$ cat config.mk
export PLATFORM = asap7
export DESIGN_NAME = mem_ctrl
export DESIGN_NICKNAME = d
export VERILOG_FILES = /design/src/rtl/mem_ctrl.sv
export SDC_FILE = /design/constraint.sdc
export NUM_CORES = 1
export LEC_CHECK = 0
export BUFFER_PORTS_ARGS = -buffer_cell BUFx3_ASAP7_75t_R
export CAP_MARGIN = 10
export CORE_UTILIZATION = 35
export CORNER = TC
export CTS_CLUSTER_SIZE = 14
export DETAILED_ROUTE_END_ITERATION = 10
export PLACE_DENSITY = 0.68
export SYNTH_ARGS = -nofsm -noshare
export SYNTH_HDL_FRONTEND = slang
export SYNTH_SLANG_ARGS = --single-unit
export TNS_END_PERCENT = 1
$ cat constraint.sdc
# times in ps, capacitances in fF
create_clock -name clk -period 870 [get_ports clk]
set_input_delay 174 -clock clk [delete_from_list [all_inputs] [get_ports clk]]
set_output_delay 174 -clock clk [all_outputs]
set_load 2 [all_outputs]
$ cat src/rtl/mem_ctrl.sv
// ---------------------------------------------------------------------------
// mem_ctrl
//
// Multi-channel front end for a byte-wide external memory. Each of NCH
// requesters posts a 1/2/4-byte load or store. One request is accepted at a
// time and serialised onto the byte bus. Read addresses are issued
// back-to-back ahead of the 2-cycle memory read latency, and returning bytes
// are captured as they arrive.
//
// Parameters
//   NCH      number of request channels (channel 0 = highest fixed priority)
//   RR_MODE  0 = fixed priority, 1 = round-robin
//
// Ports
//   clk, rst     clock, asynchronous active-high reset
//   rdy          bus enable; when low nothing new is presented on the bus
//   req/we       per-channel request level and write flag
//   addr/wdata   per-channel byte address and little-endian write data (32b each)
//   size         per-channel size code: 0 -> 1B, 1 -> 2B, 3 -> 4B, 2 -> 1B
//   done         one-hot, one-cycle completion pulse
//   rdata        zero-extended read result, valid while done is high
//   busy         controller is not idle
//   mem_din      memory read data
//   mem_dout     memory write data
//   mem_a/mem_wr memory address and write strobe
// ---------------------------------------------------------------------------
module mem_ctrl #(
  parameter int NCH     = 3,
  parameter bit RR_MODE = 1'b0
) (
  input  logic              clk,
  input  logic              rst,
  input  logic              rdy,
  input  logic [NCH-1:0]    req,
  input  logic [NCH-1:0]    we,
  input  logic [32*NCH-1:0] addr,
  input  logic [2*NCH-1:0]  size,
  input  logic [32*NCH-1:0] wdata,
  output logic [NCH-1:0]    done,
  output logic [31:0]       rdata,
  output logic              busy,
  input  logic [7:0]        mem_din,
  output logic [7:0]        mem_dout,
  output logic [31:0]       mem_a,
  output logic              mem_wr
);

  localparam int CW = (NCH > 1) ? $clog2(NCH) : 1;

  typedef enum logic [1:0] {IDLE, RD, WR, DONE} state_t;

  state_t          state_q, state_d;
  logic [CW-1:0]   ch_q;        // channel being served
  logic [CW-1:0]   last_q;      // last-served channel (round-robin pointer)
  logic [CW-1:0]   pick;
  logic            pick_vld;
  logic [31:0]     addr_q;
  logic [31:0]     wdata_q;
  logic [2:0]      n_q;         // byte count 1/2/4
  logic [2:0]      i_q;         // bytes issued on the bus
  logic [2:0]      j_q;         // read bytes captured
  logic            pend_q;      // a read byte was issued last cycle
  logic            issue;

  function automatic logic [2:0] n_bytes(input logic [1:0] s);
    case (s)
      2'd1:    return 3'd2;
      2'd3:    return 3'd4;
      default: return 3'd1;
    endcase
  endfunction

  // Arbiter. In round-robin mode the scan starts just after the last-served
  // channel; iterating the offset downwards lets the nearest requester win.
  // NOTE: every signal written in a combinational block gets a default first,
  // otherwise a path that skips the assignment infers a latch.
  always_comb begin
    pick     = '0;
    pick_vld = 1'b0;
    if (RR_MODE) begin
      for (int k = NCH; k >= 1; k--) begin
        if (req[(int'(last_q) + k) % NCH]) begin
          pick     = CW'((int'(last_q) + k) % NCH);
          pick_vld = 1'b1;
        end
      end
    end else begin
      for (int c = NCH - 1; c >= 0; c--) begin
        if (req[c]) begin
          pick     = CW'(c);
          pick_vld = 1'b1;
        end
      end
    end
  end

  // A byte goes out on the bus only in an rdy-high cycle; reads stop issuing
  // once all n addresses are out but stay in RD until the data is back.
  assign issue = rdy && ((state_q == WR) || (state_q == RD && i_q < n_q));

  always_comb begin
    state_d = state_q;
    case (state_q)
      IDLE: if (rdy && pick_vld) state_d = we[pick] ? WR : RD;
      WR:   if (issue && (i_q + 3'd1 == n_q)) state_d = DONE;
      // Completion follows the returning data, so it does not wait for rdy.
      RD:   if (pend_q && (j_q + 3'd1 == n_q)) state_d = DONE;
      DONE: state_d = IDLE;
      default: state_d = IDLE;
    endcase
  end

  // NOTE: sequential state uses non-blocking assignments so every register
  // sees the pre-edge value of every other register.
  always_ff @(posedge clk or posedge rst) begin
    if (rst) begin
      state_q <= IDLE;
      ch_q    <= '0;
      last_q  <= CW'(NCH - 1);
      addr_q  <= '0;
      wdata_q <= '0;
      n_q     <= '0;
      i_q     <= '0;
      j_q     <= '0;
      pend_q  <= 1'b0;
      rdata   <= '0;
    end else begin
      state_q <= state_d;
      // Memory keeps returning data while rdy is low, so pend always tracks.
      pend_q  <= issue && (state_q == RD);
      if (state_q == IDLE && rdy && pick_vld) begin
        ch_q    <= pick;
        last_q  <= pick;
        addr_q  <= addr[32*pick +: 32];
        wdata_q <= wdata[32*pick +: 32];
        n_q     <= n_bytes(size[2*pick +: 2]);
        i_q     <= '0;
        j_q     <= '0;
        rdata   <= '0;            // unused upper bytes read back as zero
      end else begin
        if (issue) i_q <= i_q + 3'd1;
        if (state_q == RD && pend_q) begin
          rdata[{j_q[1:0], 3'b000} +: 8] <= mem_din;
          j_q <= j_q + 3'd1;
        end
      end
    end
  end

  // Bus outputs are gated by rdy, so a paused cycle never repeats a write
  // or re-reads an I/O location.
  assign mem_a    = issue ? (addr_q + {29'd0, i_q}) : '0;
  assign mem_wr   = issue && (state_q == WR);
  assign mem_dout = (state_q == WR) ? wdata_q[{i_q[1:0], 3'b000} +: 8] : '0;
  assign busy     = (state_q != IDLE);

  always_comb begin
    done = '0;
    if (state_q == DONE) done[ch_q] = 1'b1;
  end

endmodule

* Word level (Yosys, flattened, before mapping)
Cells that the tools add are included.
** Word-level totals
- Bits of input ports :: 215
- Register bits :: 110
- Word-level logic and storage cells :: 76
- Output and inout bits :: 77
** Operators by class
- Reductions and logical operators :: 17
- $add $sub $neg :: 4
- Equal/unequal tests :: 10
- Shifts and indexed selects :: 6
- Magnitude comparators :: 4
- Muxes and demuxes :: 26
** Operators by type and width (count)
- variable part select 96 x 8 -> 32 bit :: 2
- 2-to-1 mux 32 bit :: 3
- adder 32 x 3 -> 32 bit :: 1
- bitwise mux 32 bit :: 1
- variable shift 8 x 7 -> 32 bit (first input constant) :: 1
- variable part select 32 x 6 -> 8 bit :: 1
- variable part select 8 x 7 -> 32 bit :: 1
- 2-to-1 mux 3 bit :: 5
- 2-to-1 mux 2 bit :: 7
- logical AND 1 bit :: 11
- 2-to-1 mux 8 bit :: 1
- one-hot mux 2 bit (4 select lines) :: 1
- negation 5 -> 7 bit :: 1
- adder 3 x 1 -> 3 bit (second input constant) :: 2
- equality test 2 bit (second input constant) :: 3
- equality test 3 bit :: 2
- < comparator 2 x 3 -> 1 bit (second input constant) :: 2
- != test 2 bit (second input constant) :: 3
- one-hot mux 3 bit (2 select lines) :: 1
- nonzero test 2 bit :: 3
- variable part select 6 x 4 -> 2 bit :: 1
- 2-to-1 mux 1 bit :: 5
- equality test 2 x 1 -> 1 bit (second input constant) :: 2
- < comparator 3 bit :: 1
- other kinds (6) :: 6

* Depth between registers and ports, before layout
Gate-level depths: netlist of the first run.
- Depth after elaboration :: 8
- Gate-level depth with buffers :: 10
- Gate-level depth less buffers :: 7

* Least setup slack after synthesis of the first run
OpenSTA, ideal clock, no wires.
- Path type :: in2out
- From :: input port rdy
- To :: output port mem_a[11]
- Stages on the path :: 6
- Buffers on the path :: 3
- Slack :: 353.2 ps
- Data arrival time :: 342.8 ps
- Required time :: 696.0 ps
- Path through :: BUFx2 -> OA21x2 -> BUFx2 -> AND2x4 -> BUFx2 -> AND3x1
** On the way
- Word-level cells in the longest chain between the ends :: 2
** Ends and longest elaborated chain
- from (decl) :: RTL line 33 : input logic rdy,
- logical AND 1 bit :: RTL line 99 : assign issue = rdy && ((state_q == WR) || (state_q == RD && i_q < n_q));
- 2-to-1 mux 32 bit :: RTL line 152 : assign mem_a = issue ? (addr_q + {29'd0, i_q}) : '0;
- to (decl) :: RTL line 44 : output logic [31:0] mem_a,
Every way passes these cells.

* Worst setup path in the final report of the first run
- From :: register i_q[1]
- To :: output port mem_a[19]
** On the way
- Word-level cells in the longest chain between the ends :: 5
- Elaborated cells on any way between the ends :: 6
- Classes of those cells :: 1 x add/sub; 1 x order compare; 1 x mux; 3 x reduce/logical
** Ends and longest elaborated chain
- from (decl) :: RTL line 60 : logic [2:0] i_q;
- from (signal assigned) :: RTL line 141 : if (issue) i_q <= i_q + 3'd1;
- parallel branches: the longest is 4 deep, another holds adder 32 x 3 -> 32 bit
- 2-to-1 mux 32 bit (*) :: RTL line 152
Mark *: on every way between the ends.

==> results of run 1 <==
[registers in the layout, summed over array words and instances (netlist names)]
signal / cells
addr_q: 32
ch_q: 2
i_q: 3
j_q: 3
n_q: 3
pend_q: 1
rdata: 32
state_q: 2
wdata_q: 32
[per-stage QoR]
step                      util, %  instance area, um^2  instances
final                        44.6                  147       1421
after global routing         44.6                  147       1421
after CTS                    44.6                  147       1421
after detailed placement     44.0                  145       1405
after global placement       44.0                  145       1405
after floorplan                 -                  122       1066
[how the worst max path moves through the flow]
stage	cells past startpoint	endpoint	from	slack (ps)
4_1_cts	7	mem_a[19]	i_q[1]	191
3_3_place_gp	6	addr_q[21]	req[2]	257
6_report	7	mem_a[19]	i_q[1]	190
3_5_place_dp	6	addr_q[29]	req[2]	254
5_1_grt	7	mem_a[24]	i_q[1]	172
2_1_floorplan	6	mem_a[11]	rdy	353
[where the power goes]
group | internal (uW) | switching (uW) | total [uW]
Clock | 25.6 | 60.2 | 85.8
Sequential | 217 | 69.2 | 286
Combinational | 210 | 186 | 396
Total | 452 | 315 | 768
[cells by family after synthesis]
group,Yosys count
AND/OR/NAND/NOR,318
AO/OA/AOI/OAI,301
buffers and inverters,208
flip-flops,110
XOR/XNOR,17
adder cells (fa/ha/maj),2
other,1
[per-layer routing]
layer / up-vias / routed length, um / GRT usage (%)
M6: 0 / 0 / 0
M3: 753 / 1490 / 18.0
M2: 5554 / 1220 / 21.4
M5: 2 / 190 / 3.53
M7: - / 0 / 0
M4: 156 / 446 / 4.49
M1: 3893 / - / -
[cells in the final DEF, fill, tap and decap left out, types with 11 or more instances in the layout]
master	synthesis	routed
BUFx3_ASAP7_75t_R	3	298
AO21x1_ASAP7_75t_R	140	140
OA211x2_ASAP7_75t_R	121	121
INVx1_ASAP7_75t_R	115	112
DFFASRHQNx1_ASAP7_75t_R	110	110
TIEHIx1_ASAP7_75t_R	1	110
AND3x1_ASAP7_75t_R	94	94
OR3x1_ASAP7_75t_R	89	89
NAND2x1_ASAP7_75t_R	61	61
OR4x1_ASAP7_75t_R	20	20
OA21x2_ASAP7_75t_R	14	14
AND2x2_ASAP7_75t_R	14	14
OR2x2_ASAP7_75t_R	12	12
OAI21x1_ASAP7_75t_R	12	12
XNOR2x2_ASAP7_75t_R	11	11
[cell type report]
cell class	count	area [um^2]	share of cell area [%]
Clock buffer	9	0.919	0.624
Timing Repair Buffer	298	26.1	17.7
Inverter	115	5.09	3.45
Sequential cell	110	41.7	28.3
Tap cell	134	3.91	2.65
Multi-Input combinational cell	638	63.6	43.1
Clock inverter	7	1.27	0.861
Tie cell	110	4.81	3.27
==> load_flow_metrics.sql, run 1 <==
INSERT INTO impl_metrics (metric_group, metric, value, unit) VALUES
('drt', 'post_drt_wl_per_cell', '2.36', 'um'),
('sta', 'finalSetupViolations', '0', ''),
('worst_hold_path', 'min_from', 'ch_q[1]', ''),
('run', 'cap_viol_max_count', '0', ''),
('logic_synthesis', 'synthSimpleGateAreaFrac', '24.7', '%'),
('clock_tree', 'postCtsSetupBuffers', '0', ''),
('critical_path', 'critical_path.startpoint_type', 'flip-flop', ''),
('critical_path', 'worst-setup-path-type', 'reg2out', ''),
('clock_tree', 'clock-sinks', '110', ''),
('logic_synthesis', 'synthXorXnorAreaFrac', '2.36', '%'),
('logic_synthesis', 'ys_async_sr_fraction', '100', '%'),
('drt', 'drc_errors', '0', ''),
('clock_tree', 'clock_tree.buffer_depth', '2', ''),
('worst_hold_path', 'worst_hold_stages', '1', ''),
('clock_tree', 'tritoncts.num_buffers', '9', ''),
('critical_path', 'timing.rr.start', 'i_q[1]', ''),
('critical_path', 'reg2reg_depth', '6', ''),
('layout', 'n_fill_cell', '1800', ''),
('sta', 'worst_pin_slew', '257', 'ps'),
('sta', 'worst_slack', '190', 'ps'),
('layout', 'drive_gt1_share', '39.0', '%'),
('worst_hold_path', 'min_path_type', 'reg2reg', ''),
('placed_design', 'detailedPlace.worstSlack', '254', 'ps'),
('run_status', 'outcome', 'complete, no violations', ''),
('drt', 'dr_total_vias', '10358', ''),
('logic_synthesis', 'synthDistinctLibCells', '39', ''),
('sta', 'finalHoldViolCount', '0', ''),
('drt', 'routed_wirelength', '3.36', 'mm'),
('sta', 'setup-tns-final', '0', 'ps'),
('grt', 'first_global_vias', '9379', ''),
('logic_synthesis', 'largest_family_of_logic_cells_by_synthesized_area', 'compound AO/OA/AOI/OAI gates', ''),
('grt', 'grt_max_degree', '73', ''),
('sta', 'unrepaired_setup_endpoints_after_global_routing', 'false', ''),
('critical_path', 'end_kind', 'output pin', ''),
('floorplan', 'die_y', '20.3', 'um'),
('pwr', 'p_total', '768', 'uW'),
('floorplan', 'floorplan.core_area', '330', 'um^2'),
('layout', 'layout_overhead_on_the_synthesized_area', '25.5', '%'),
('floorplan', 'chipWidth', '20.3', 'um'),
('logic_synthesis', 'ffs_latches_synth', '110', ''),
('sta', 'timing_max_transition_violations_final', '0', ''),
('pwr', 'p_leak', '0.118', 'uW'),
('floorplan', 'design.die.area', '413', 'um^2'),
('drt', 'drt_pre_antenna_iters', '4', ''),
('sta', 'clock-skew-final', '5.85', 'ps'),
('placed_design', 'port_buffers', '291', ''),
('logic_synthesis', 'postSynthAreaPerCell', '0.123', 'um^2'),
('floorplan', 'row_count', '67', ''),
('sta', 'layout_min_cycle_time', '680', 'ps'),
('pwr', 'powerDensity', '5210', 'nW/um^2'),
('logic_synthesis', 'synth-compound-area-share', '26.8', '%'),
('grt', 'gr-total-overflow', '0', ''),
('sta', 'max_slew_margin', '19.8', '%'),
('critical_path', 'timing.critical_path.cells', 'BUFx3 > INVx1 > NAND2x1 > AO221x1 > AND2x4 > OA211x2 > BUFx3', ''),
('drt', 'drtAntennaViolNets', '0', ''),
('drt', 'drt_first_iter_violations', '283', ''),
('floorplan', 'start_util', '35.5', '%'),
('logic_synthesis', 'synth.largest_area_cell', 'DFFASRHQNx1_ASAP7_75t_R', ''),
('logic_synthesis', 'yosysWarnings', '1', ''),
('grt', 'gr-usage-all-layers', '9.62', '%'),
('floorplan', 'design.portCount', '292', ''),
('clock_tree', 'cts.reportedPaths.clkPinSlew', '37', 'ps'),
('logic_synthesis', 'synth.cells.most_frequent', '140 x AO21x1_ASAP7_75t_R, 121 x OA211x2_ASAP7_75t_R, 115 x INVx1_ASAP7_75t_R, 110 x DFFASRHQNx1_ASAP7_75t_R, 94 x AND3x1_ASAP7_75t_R', ''),
('drt', 'route.detailed.vias_per_inst', '7.29', ''),
('critical_path', 'timing.critical_path.required', '696', 'ps'),
('clock_tree', 'tritoncts', 'built', ''),
('grt', 'grt_pass1_wl', '5.03', 'mm'),
('critical_path', 'r2r_slack', '464', 'ps'),
('clock_tree', 'clk-insertion-delay-late', '70', 'ps'),
('sta', 'fmax', '1.47', 'GHz'),
('critical_path', 'worst-path-buf-inv', '3', '');
Note: power is estimated with default switching activity, not from simulation.
==> run 2: changes to the inputs <==
--- a/config.mk
+++ b/config.mk
@@ -5,6 +5,7 @@
 export SDC_FILE = /design/constraint.sdc
 export NUM_CORES = 1
 export LEC_CHECK = 0
+export ABC_AREA = 1
 export BUFFER_PORTS_ARGS = -buffer_cell BUFx3_ASAP7_75t_R
 export CAP_MARGIN = 10
 export CORE_UTILIZATION = 35
==> constraint.sdc (replaced) <==
# times in ps, capacitances in fF
create_clock -name clk -period 650 [get_ports clk]
set_input_delay 130 -clock clk [delete_from_list [all_inputs] [get_ports clk]]
set_output_delay 130 -clock clk [all_outputs]
set_load 2 [all_outputs]
==> run 2 against run 1 <==
Net effect:
- clock power up 42%
- design area up 4.5%
- register-to-register slack worse by 230 ps
- synthesized area up 3.5%
- die area up 3.1%
- total power down 55%
- sequential share of layout area down 1.2 points
- clock skew up 1.5 ps
- global-route usage down 0.63 points
- sequential power down 49%
- hold slack about the same
==> load_flow_metrics.sql, run 2 <==
INSERT INTO impl_metrics (metric_group, metric, value, unit) VALUES
('worst_hold_path', 'min_path_type', 'reg2reg', ''),
('logic_synthesis', 'synth_largest_type_area_fraction', '34.3', '%'),
('pwr', 'power.clock.fraction', '35.0', '%'),
('pwr', 'ir_worst_vdd', '1.08', 'mV'),
('layout', 'layout_overhead_on_the_synthesized_area', '26.7', '%'),
('sta', 'layout_min_cycle_time', '619', 'ps'),
('clock_tree', 'clk-insertion-delay-late', '70', 'ps'),
('logic_synthesis', 'synth_most_common_cell', 'AO21x1_ASAP7_75t_R', ''),
('clock_tree', 'cts_root_buffer', 'BUFx4_ASAP7_75t_R', ''),
('pwr', 'net-switching-power', '119', 'uW'),
('floorplan', 'chipWidth', '20.6', 'um'),
('drt', 'dr_total_vias', '9916', ''),
('layout', 'layout_top_registers', 'addr_q: 32 flops, rdata: 32 flops, wdata_q: 32 flops', ''),
('floorplan', 'design.die.area', '426', 'um^2'),
('pwr', 'p_leak', '0.146', 'uW'),
('clock_tree', 'clock_tree.buffer_depth', '2', ''),
('sta', 'finalSetupViolations', '0', ''),
('sta', 'worst_pin_slew', '226', 'ps'),
('layout', 'post_layout_nonfiller_instances', '1497', ''),
('layout', 'mostFrequentLayoutCells', '297 x BUFx3_ASAP7_75t_R, 220 x AO21x1_ASAP7_75t_R, 113 x NOR2x1_ASAP7_75t_R', ''),
('sta', 'max_slew_margin', '29.4', '%'),
('pwr', 'seqPwrFrac', '41.8', '%'),
('clock_tree', 'tritoncts.num_buffers', '9', ''),
('placed_design', 'port_buffers', '291', ''),
('logic_synthesis', 'synth.top_cells.by_area', 'DFFASRHQNx1_ASAP7_75t_R 34%, AO21x1_ASAP7_75t_R 16%, NOR2x1_ASAP7_75t_R 8.1%', ''),
('logic_synthesis', 'synthDistinctLibCells', '32', ''),
('pwr', 'power.combinational.fraction', '23.3', '%'),
('clock_tree', 'tritoncts', 'built', ''),
('drt', 'wl_m3', '1.47', 'mm'),
('pwr', 'powerDensity', '2260', 'nW/um^2'),
('drt', 'm2Wirelength', '1.25', 'mm'),
('sta', 'clock-skew-final', '7.37', 'ps'),
('critical_path', 'timing.critical_path.required', '520', 'ps'),
('logic_synthesis', 'ffs_latches_synth', '110', ''),
('placed_design', 'post_place_cells', '1481', ''),
('logic_synthesis', 'cells_after_synth', '1004', ''),
('drt', 'drtAntennaViolNets', '0', ''),
('clock_tree', 'cts_hold_repair.buffers', '0', ''),
('floorplan', 'die_y', '20.6', 'um'),
('floorplan', 'design.portCount', '292', ''),
('layout', 'antenna_cells', '0', ''),
('placed_design', 'hpwlAfterDp', '2.58', 'mm'),
('logic_synthesis', 'synth.cells.most_frequent', '220 x AO21x1_ASAP7_75t_R, 113 x NOR2x1_ASAP7_75t_R, 110 x DFFASRHQNx1_ASAP7_75t_R, 90 x AND3x1_ASAP7_75t_R, 89 x AND2x2_ASAP7_75t_R', ''),
('drt', 'post_drt_wl_per_cell', '2.13', 'um'),
('drt', 'drt_pre_antenna_iters', '3', ''),
('critical_path', 'critical_path.startpoint_type', 'flip-flop', ''),
('layout', 'n_fill_cell', '1822', ''),
('clock_tree', 'cts.reportedPaths.clkPinSlew', '39', 'ps'),
('drt', 'routed_wirelength', '3.19', 'mm'),
('clock_tree', 'cts-htree-levels', '3', ''),
('critical_path', 'cp.arrival', '489', 'ps'),
('sta', 'fin_crit_sh', '95.2', '%'),
('floorplan', 'row_count', '68', ''),
('drt', 'drc_errors', '0', ''),
('sta', 'unrepaired_setup_endpoints_after_global_routing', 'false', ''),
('logic_synthesis', 'synth.largest_area_cell', 'DFFASRHQNx1_ASAP7_75t_R', ''),
('pwr', 'power_switching_share', '34.3', '%'),
('floorplan', 'floorplan.core_area', '341', 'um^2'),
('grt', 'gr-usage-all-layers', '8.98', '%'),
('sta', 'fmax', '1.62', 'GHz'),
('logic_synthesis', 'yosysWarnings', '1', ''),
('sta', 'setup-tns-final', '0', 'ps'),
('clock_tree', 'postCtsSetupBuffers', '0', ''),
('logic_synthesis', 'synth.cell_area', '121', 'um^2'),
('floorplan', 'start_util', '35.6', '%'),
('grt', 'gr-total-overflow', '0', ''),
('sta', 'worst_slack', '31.3', 'ps'),
('clock_tree', 'cts_resized', '0', ''),
('sta', 'finalHoldViolCount', '0', ''),
('logic_synthesis', 'synthFlopType', 'DFFASRHQNx1_ASAP7_75t_R', ''),
('drt', 'drt_first_iter_violations', '162', ''),
('logic_synthesis', 'ys_async_sr_fraction', '100', '%'),
('run', 'cap_viol_max_count', '0', ''),
('critical_path', 'end_kind', 'output pin', ''),
('critical_path', 'worst-setup-path-type', 'reg2out', ''),
('drt', 'route.detailed.vias_per_inst', '6.62', ''),
('drt', 'm4_wl', '283', 'um'),
('logic_synthesis', 'postSynthAreaPerCell', '0.121', 'um^2'),
('layout', 'utilization', '45.1', '%'),
('pwr', 'p_total', '349', 'uW'),
('placed_design', 'routabilityCongestion', '0.600', ''),
('grt', 'grt_max_degree', '69', ''),
('run_status', 'outcome', 'complete, no violations', ''),
('sta', 'timing_max_transition_violations_final', '0', ''),
('layout', 'design.final.nets', '1572', ''),
('critical_path', 'critical_path_peak_fanout', '16', ''),
('pwr', 'internal-power', '229', 'uW'),
('clock_tree', 'clock-sinks', '110', ''),
('layout', 'drive_gt1_share', '33.7', '%'),
('placed_design', 'detailedPlace.worstSlack', '114', 'ps'),
('layout', 'layout_commonest_cell', 'BUFx3_ASAP7_75t_R', ''),
('logic_synthesis', 'seq_area_frac_synth', '34.3', '%'),
('grt', 'first_global_vias', '9529', ''),
('grt', 'grt_pass1_wl', '4.95', 'mm');
run 2: cell count changes after synthesis, sizes merged, moves of 11 or more:
cell   change
NAND2     -11
XNOR2     -13
AOI21     +31
INV       -23
AO22      +30
AO21      +82
OR4       -14
OAI21     +20
BUF       -25
NOR2     +114
OA211    -121
OR3       -76
AND2      +74
run 2: kinds of logic (layout without fill, tap and decap cells):
logic type,after synthesis,after routing,share of synthesized area [%]
AND/OR/NAND/NOR,390,390,29.6
AO/OA/AOI/OAI,333,333,26.9
buffers and inverters,160,408,7.77
flip-flops,110,110,34.3
XOR/XNOR,9,9,1.19
adder cells (fa/ha/maj),1,1,0.168
other,1,110,0.0360
run 2: through the flow:
stage	cell area (um^2)	hold WS, ps
2_1_floorplan	126	66.4
3_3_place_gp	151	68.9
3_5_place_dp	151	69.0
4_1_cts	154	66.7
5_1_grt	154	67.2
6_report	154	66.3
run 2: per-layer routing:
metal | vias to the layer above | part of all wire (%) | track usage (%)
M2 | 5216 | 39 | 20.6
M4 | 171 | 8.9 | 2.88
M7 | - | 0 | 0
M5 | 0 | 5.8 | 3.35
M6 | 0 | 0 | 0
M3 | 586 | 46 | 17.3
M1 | 3943 | - | -
run 2: layout make-up:
type                    count  area [um^2]  share of cell area [%]
clock buffers               9        0.919                   0.597
tie cells                 110         4.81                    3.13
clock inverters             7         1.63                    1.06
inverters                  92         4.18                    2.72
well taps                 136         3.97                    2.58
flip-flops and latches    110         41.7                    27.1
multi-input cells         733         70.3                    45.7
repair buffers            300         26.4                    17.2
run 2: power by group through the flow:
| stage | Clock (uW) | Combinational, uW | Sequential [uW] |
|---|---|---|---|
| 6_report | 122 | 81.1 | 146 |
| 3_5_place_dp | 0 | 81.3 | 151 |
| 2_1_floorplan | 0 | 46.9 | 152 |
| 4_1_cts | 125 | 81.4 | 146 |
| 5_1_grt | 131 | 85.6 | 145 |
| 3_3_place_gp | 0 | 80.8 | 151 |
run 2: critical path, stage by stage (launching register included):
cell                     delay [ps]
DFFASRHQNx1_ASAP7_75t_R         131
INVx2_ASAP7_75t_R                49
AOI21x1_ASAP7_75t_R              21
NOR2x1_ASAP7_75t_R               19
OAI21x1_ASAP7_75t_R              53
INVx2_ASAP7_75t_R                63
AO21x2_ASAP7_75t_R               44
NOR2x2_ASAP7_75t_R               10
BUFx3_ASAP7_75t_R                18
run 2: final timing paths:
kind	from	end	slack, ps	cells past startpoint
max	i_q[1]	mem_a[24]	31	8
min	rdata[2]	rdata[2]	66	2
max reg2reg	i_q[1]	i_q[2]	234	7
min reg2reg	rdata[2]	rdata[2]	66	2
max in group asynchronous	rst	addr_q[22]	429	3
min in group asynchronous	rst	rdata[18]	78	2
==> run 3: changes to the inputs <==
--- a/config.mk
+++ b/config.mk
@@ -10,6 +10,7 @@
 export CAP_MARGIN = 10
 export CORE_UTILIZATION = 35
 export CORNER = TC
+export CTS_BUF_LIST = BUFx16f_ASAP7_75t_R
 export CTS_CLUSTER_SIZE = 14
 export DETAILED_ROUTE_END_ITERATION = 10
 export PLACE_DENSITY = 0.68
==> run 3 against run 2 <==
Net effect:
- cell count is the same
- hold slack gained 1.7 ps
- sequential cell count is the same
- critical path type unchanged
- clock skew shrank 3.6 ps
- global-route usage is essentially flat
- via count grew 0.64%
- sequential share of layout area shrank 0.34 points
- non-clock buffer count is the same
==> load_flow_metrics.sql, run 3 (synthesis gave the netlist of run 2 again) <==
INSERT INTO impl_metrics (metric_group, metric, value, unit) VALUES
('run_status', 'outcome', 'complete, no violations', ''),
('grt', 'grt_max_degree', '69', ''),
('critical_path', 'timing.critical_path.required', '520', 'ps'),
('sta', 'worst_pin_slew', '228', 'ps'),
('sta', 'setup-tns-final', '0', 'ps'),
('run', 'cap_viol_max_count', '0', ''),
('floorplan', 'die_y', '20.6', 'um'),
('floorplan', 'start_util', '35.6', '%'),
('placed_design', 'postPlaceCellArea', '151', 'um^2'),
('drt', 'drc_errors', '0', ''),
('clock_tree', 'cts_hold_repair.buffers', '0', ''),
('placed_design', 'port_buffers', '291', ''),
('critical_path', 'end_kind', 'output pin', ''),
('critical_path', 'critical_path.startpoint_type', 'flip-flop', ''),
('sta', 'finalSetupViolations', '0', ''),
('sta', 'max_slew_margin', '28.8', '%'),
('sta', 'clock-skew-final', '3.81', 'ps'),
('drt', 'routed.top_layer', 'M5', ''),
('clock_tree', 'tritoncts.num_buffers', '9', ''),
('drt', 'route.detailed.vias_per_inst', '6.67', ''),
('drt', 'post_drt_wl_per_cell', '2.14', 'um'),
('clock_tree', 'clock_tree.buffer_depth', '2', ''),
('drt', 'm2Wirelength', '1.26', 'mm'),
('critical_path', 'critical_path_peak_fanout', '16', ''),
('placed_design', 'routabilityCongestion', '0.600', ''),
('grt', 'gr-total-overflow', '0', ''),
('sta', 'worst_slack', '58.3', 'ps'),
('critical_path', 'worst-path-buf-inv', '3', ''),
('sta', 'finalHoldViolCount', '0', ''),
('drt', 'drt_first_iter_violations', '179', ''),
('clock_tree', 'cts_root_buffer', 'BUFx16f_ASAP7_75t_R', ''),
('grt', 'gr-usage-all-layers', '9.00', '%'),
('floorplan', 'chipWidth', '20.6', 'um'),
('critical_path', 'worst-setup-path-type', 'reg2out', ''),
('layout', 'layout_top_registers', 'addr_q: 32 flops, rdata: 32 flops, wdata_q: 32 flops', ''),
('layout', 'layout_commonest_cell', 'BUFx3_ASAP7_75t_R', ''),
('layout', 'layout_overhead_on_the_synthesized_area', '28.3', '%'),
('critical_path', 'max_stage_delay', '124', 'ps'),
('drt', 'm4_wl', '290', 'um'),
('layout', 'drive_gt1_share', '33.7', '%'),
('floorplan', 'design.portCount', '292', ''),
('placed_design', 'hpwlAfterDp', '2.58', 'mm'),
('sta', 'timing_max_transition_violations_final', '0', ''),
('sta', 'fmax', '1.69', 'GHz'),
('clock_tree', 'cts_resized', '0', ''),
('drt', 'dr_total_vias', '9979', ''),
('layout', 'stdcell_area', '156', 'um^2'),
('clock_tree', 'postCtsSetupBuffers', '0', ''),
('critical_path', 'timing.critical_path.cells', 'INVx2 > AOI21x1 > NOR2x1 > OAI21x1 > INVx2 > AO21x2 > NOR2x2 > BUFx3', ''),
('clock_tree', 'tritoncts', 'built', ''),
('layout', 'antenna_cells', '0', ''),
('pwr', 'p_leak', '0.149', 'uW'),
('clock_tree', 'clk-insertion-delay-late', '50', 'ps'),
('grt', 'first_global_vias', '9541', ''),
('drt', 'drtAntennaViolNets', '0', ''),
('drt', 'drt_pre_antenna_iters', '3', ''),
('floorplan', 'row_count', '68', ''),
('layout', 'design.final.nets', '1572', ''),
('layout', 'mostFrequentLayoutCells', '297 x BUFx3_ASAP7_75t_R, 220 x AO21x1_ASAP7_75t_R, 113 x NOR2x1_ASAP7_75t_R', ''),
('critical_path', 'cp.arrival', '462', 'ps'),
('floorplan', 'design.die.area', '426', 'um^2'),
('drt', 'routed_wirelength', '3.20', 'mm'),
('pwr', 'powerDensity', '2770', 'nW/um^2'),
('sta', 'unrepaired_setup_endpoints_after_global_routing', 'false', ''),
('floorplan', 'floorplan.core_area', '341', 'um^2'),
('placed_design', 'detailedPlace.worstSlack', '114', 'ps'),
('pwr', 'ir_worst_vdd', '1.94', 'mV'),
('critical_path', 'crit_path_top_delay_cell', 'DFFASRHQNx1_ASAP7_75t_R', ''),
('sta', 'layout_min_cycle_time', '592', 'ps'),
('critical_path', 'crit_family', 'buffers and inverters', ''),
('critical_path', 'path_common_cell', 'INVx2_ASAP7_75t_R', ''),
('clock_tree', 'cts.reportedPaths.clkPinSlew', '16', 'ps'),
('clock_tree', 'cts-htree-levels', '3', ''),
('grt', 'grt_pass1_wl', '4.95', 'mm'),
('sta', 'fin_crit_sh', '91.0', '%'),
('drt', 'wl_m3', '1.46', 'mm'),
('worst_hold_path', 'min_path_type', 'reg2reg', ''),
('clock_tree', 'clock-sinks', '110', '');
run 3: cell count changes in the layout (fill, tap and decap cells not counted):
cell / change
BUFx16f_ASAP7_75t_R: +9
BUFx4_ASAP7_75t_R: -9
run 3: stage by stage:
step / power [uW] / hold WS (ps) / instances / util, %
2_1_floorplan: 199 / 66.4 / 1113 / -
3_3_place_gp: 232 / 68.9 / 1481 / 44.4
3_5_place_dp: 233 / 69.0 / 1481 / 44.4
4_1_cts: 434 / 68.5 / 1497 / 45.7
5_1_grt: 444 / 68.9 / 1497 / 45.7
6_report: 432 / 68.0 / 1497 / 45.7
run 3: layer usage:
layer  track usage (%)  vias to the layer above
M1                   -                     3943
M5                3.53                        0
M7                   0                        -
M3                17.2                      589
M6                   0                        0
M2                20.5                     5267
M4                2.89                      180
run 3: area by class of cell:
type / count / area (um^2)
Fill cell: 1816 / 185
Multi-Input combinational cell: 733 / 70.3
Sequential cell: 110 / 41.7
Timing Repair Buffer: 300 / 26.4
Tie cell: 110 / 4.81
Inverter: 92 / 4.18
Tap cell: 136 / 3.97
Clock buffer: 9 / 2.89
Clock inverter: 7 / 1.63
run 3: final timing paths:
| path | depth (start not counted) | endpoint | start | slack [ps] |
|---|---|---|---|---|
| max | 8 | mem_a[24] | i_q[1] | 58 |
| min reg2reg | 2 | rdata[2] | rdata[2] | 68 |
| max in group asynchronous | 3 | addr_q[22] | rst | 415 |
| min | 2 | rdata[2] | rdata[2] | 68 |
| min in group asynchronous | 2 | rdata[18] | rst | 104 |
| max reg2reg | 7 | i_q[2] | i_q[1] | 241 |
run 3: worst register-to-register path, stage delays in order, from the launching register on:
cell	delay (ps)
DFFASRHQNx1_ASAP7_75t_R	124
INVx2_ASAP7_75t_R	51
AOI21x1_ASAP7_75t_R	22
NOR2x1_ASAP7_75t_R	19
OAI21x1_ASAP7_75t_R	53
INVx2_ASAP7_75t_R	66
OR2x2_ASAP7_75t_R	44
OAI21x1_ASAP7_75t_R	9
run 3: where the power goes:
| part | switching [uW] | internal (uW) | total [uW] | leakage, uW |
|---|---|---|---|---|
| registers | 0 | 147 | 147 | 0.0201 |
| clock network | 96.2 | 107 | 203 | 0.00614 |
| logic | 34.5 | 46.5 | 81.2 | 0.123 |
| total | 131 | 301 | 432 | 0.149 |
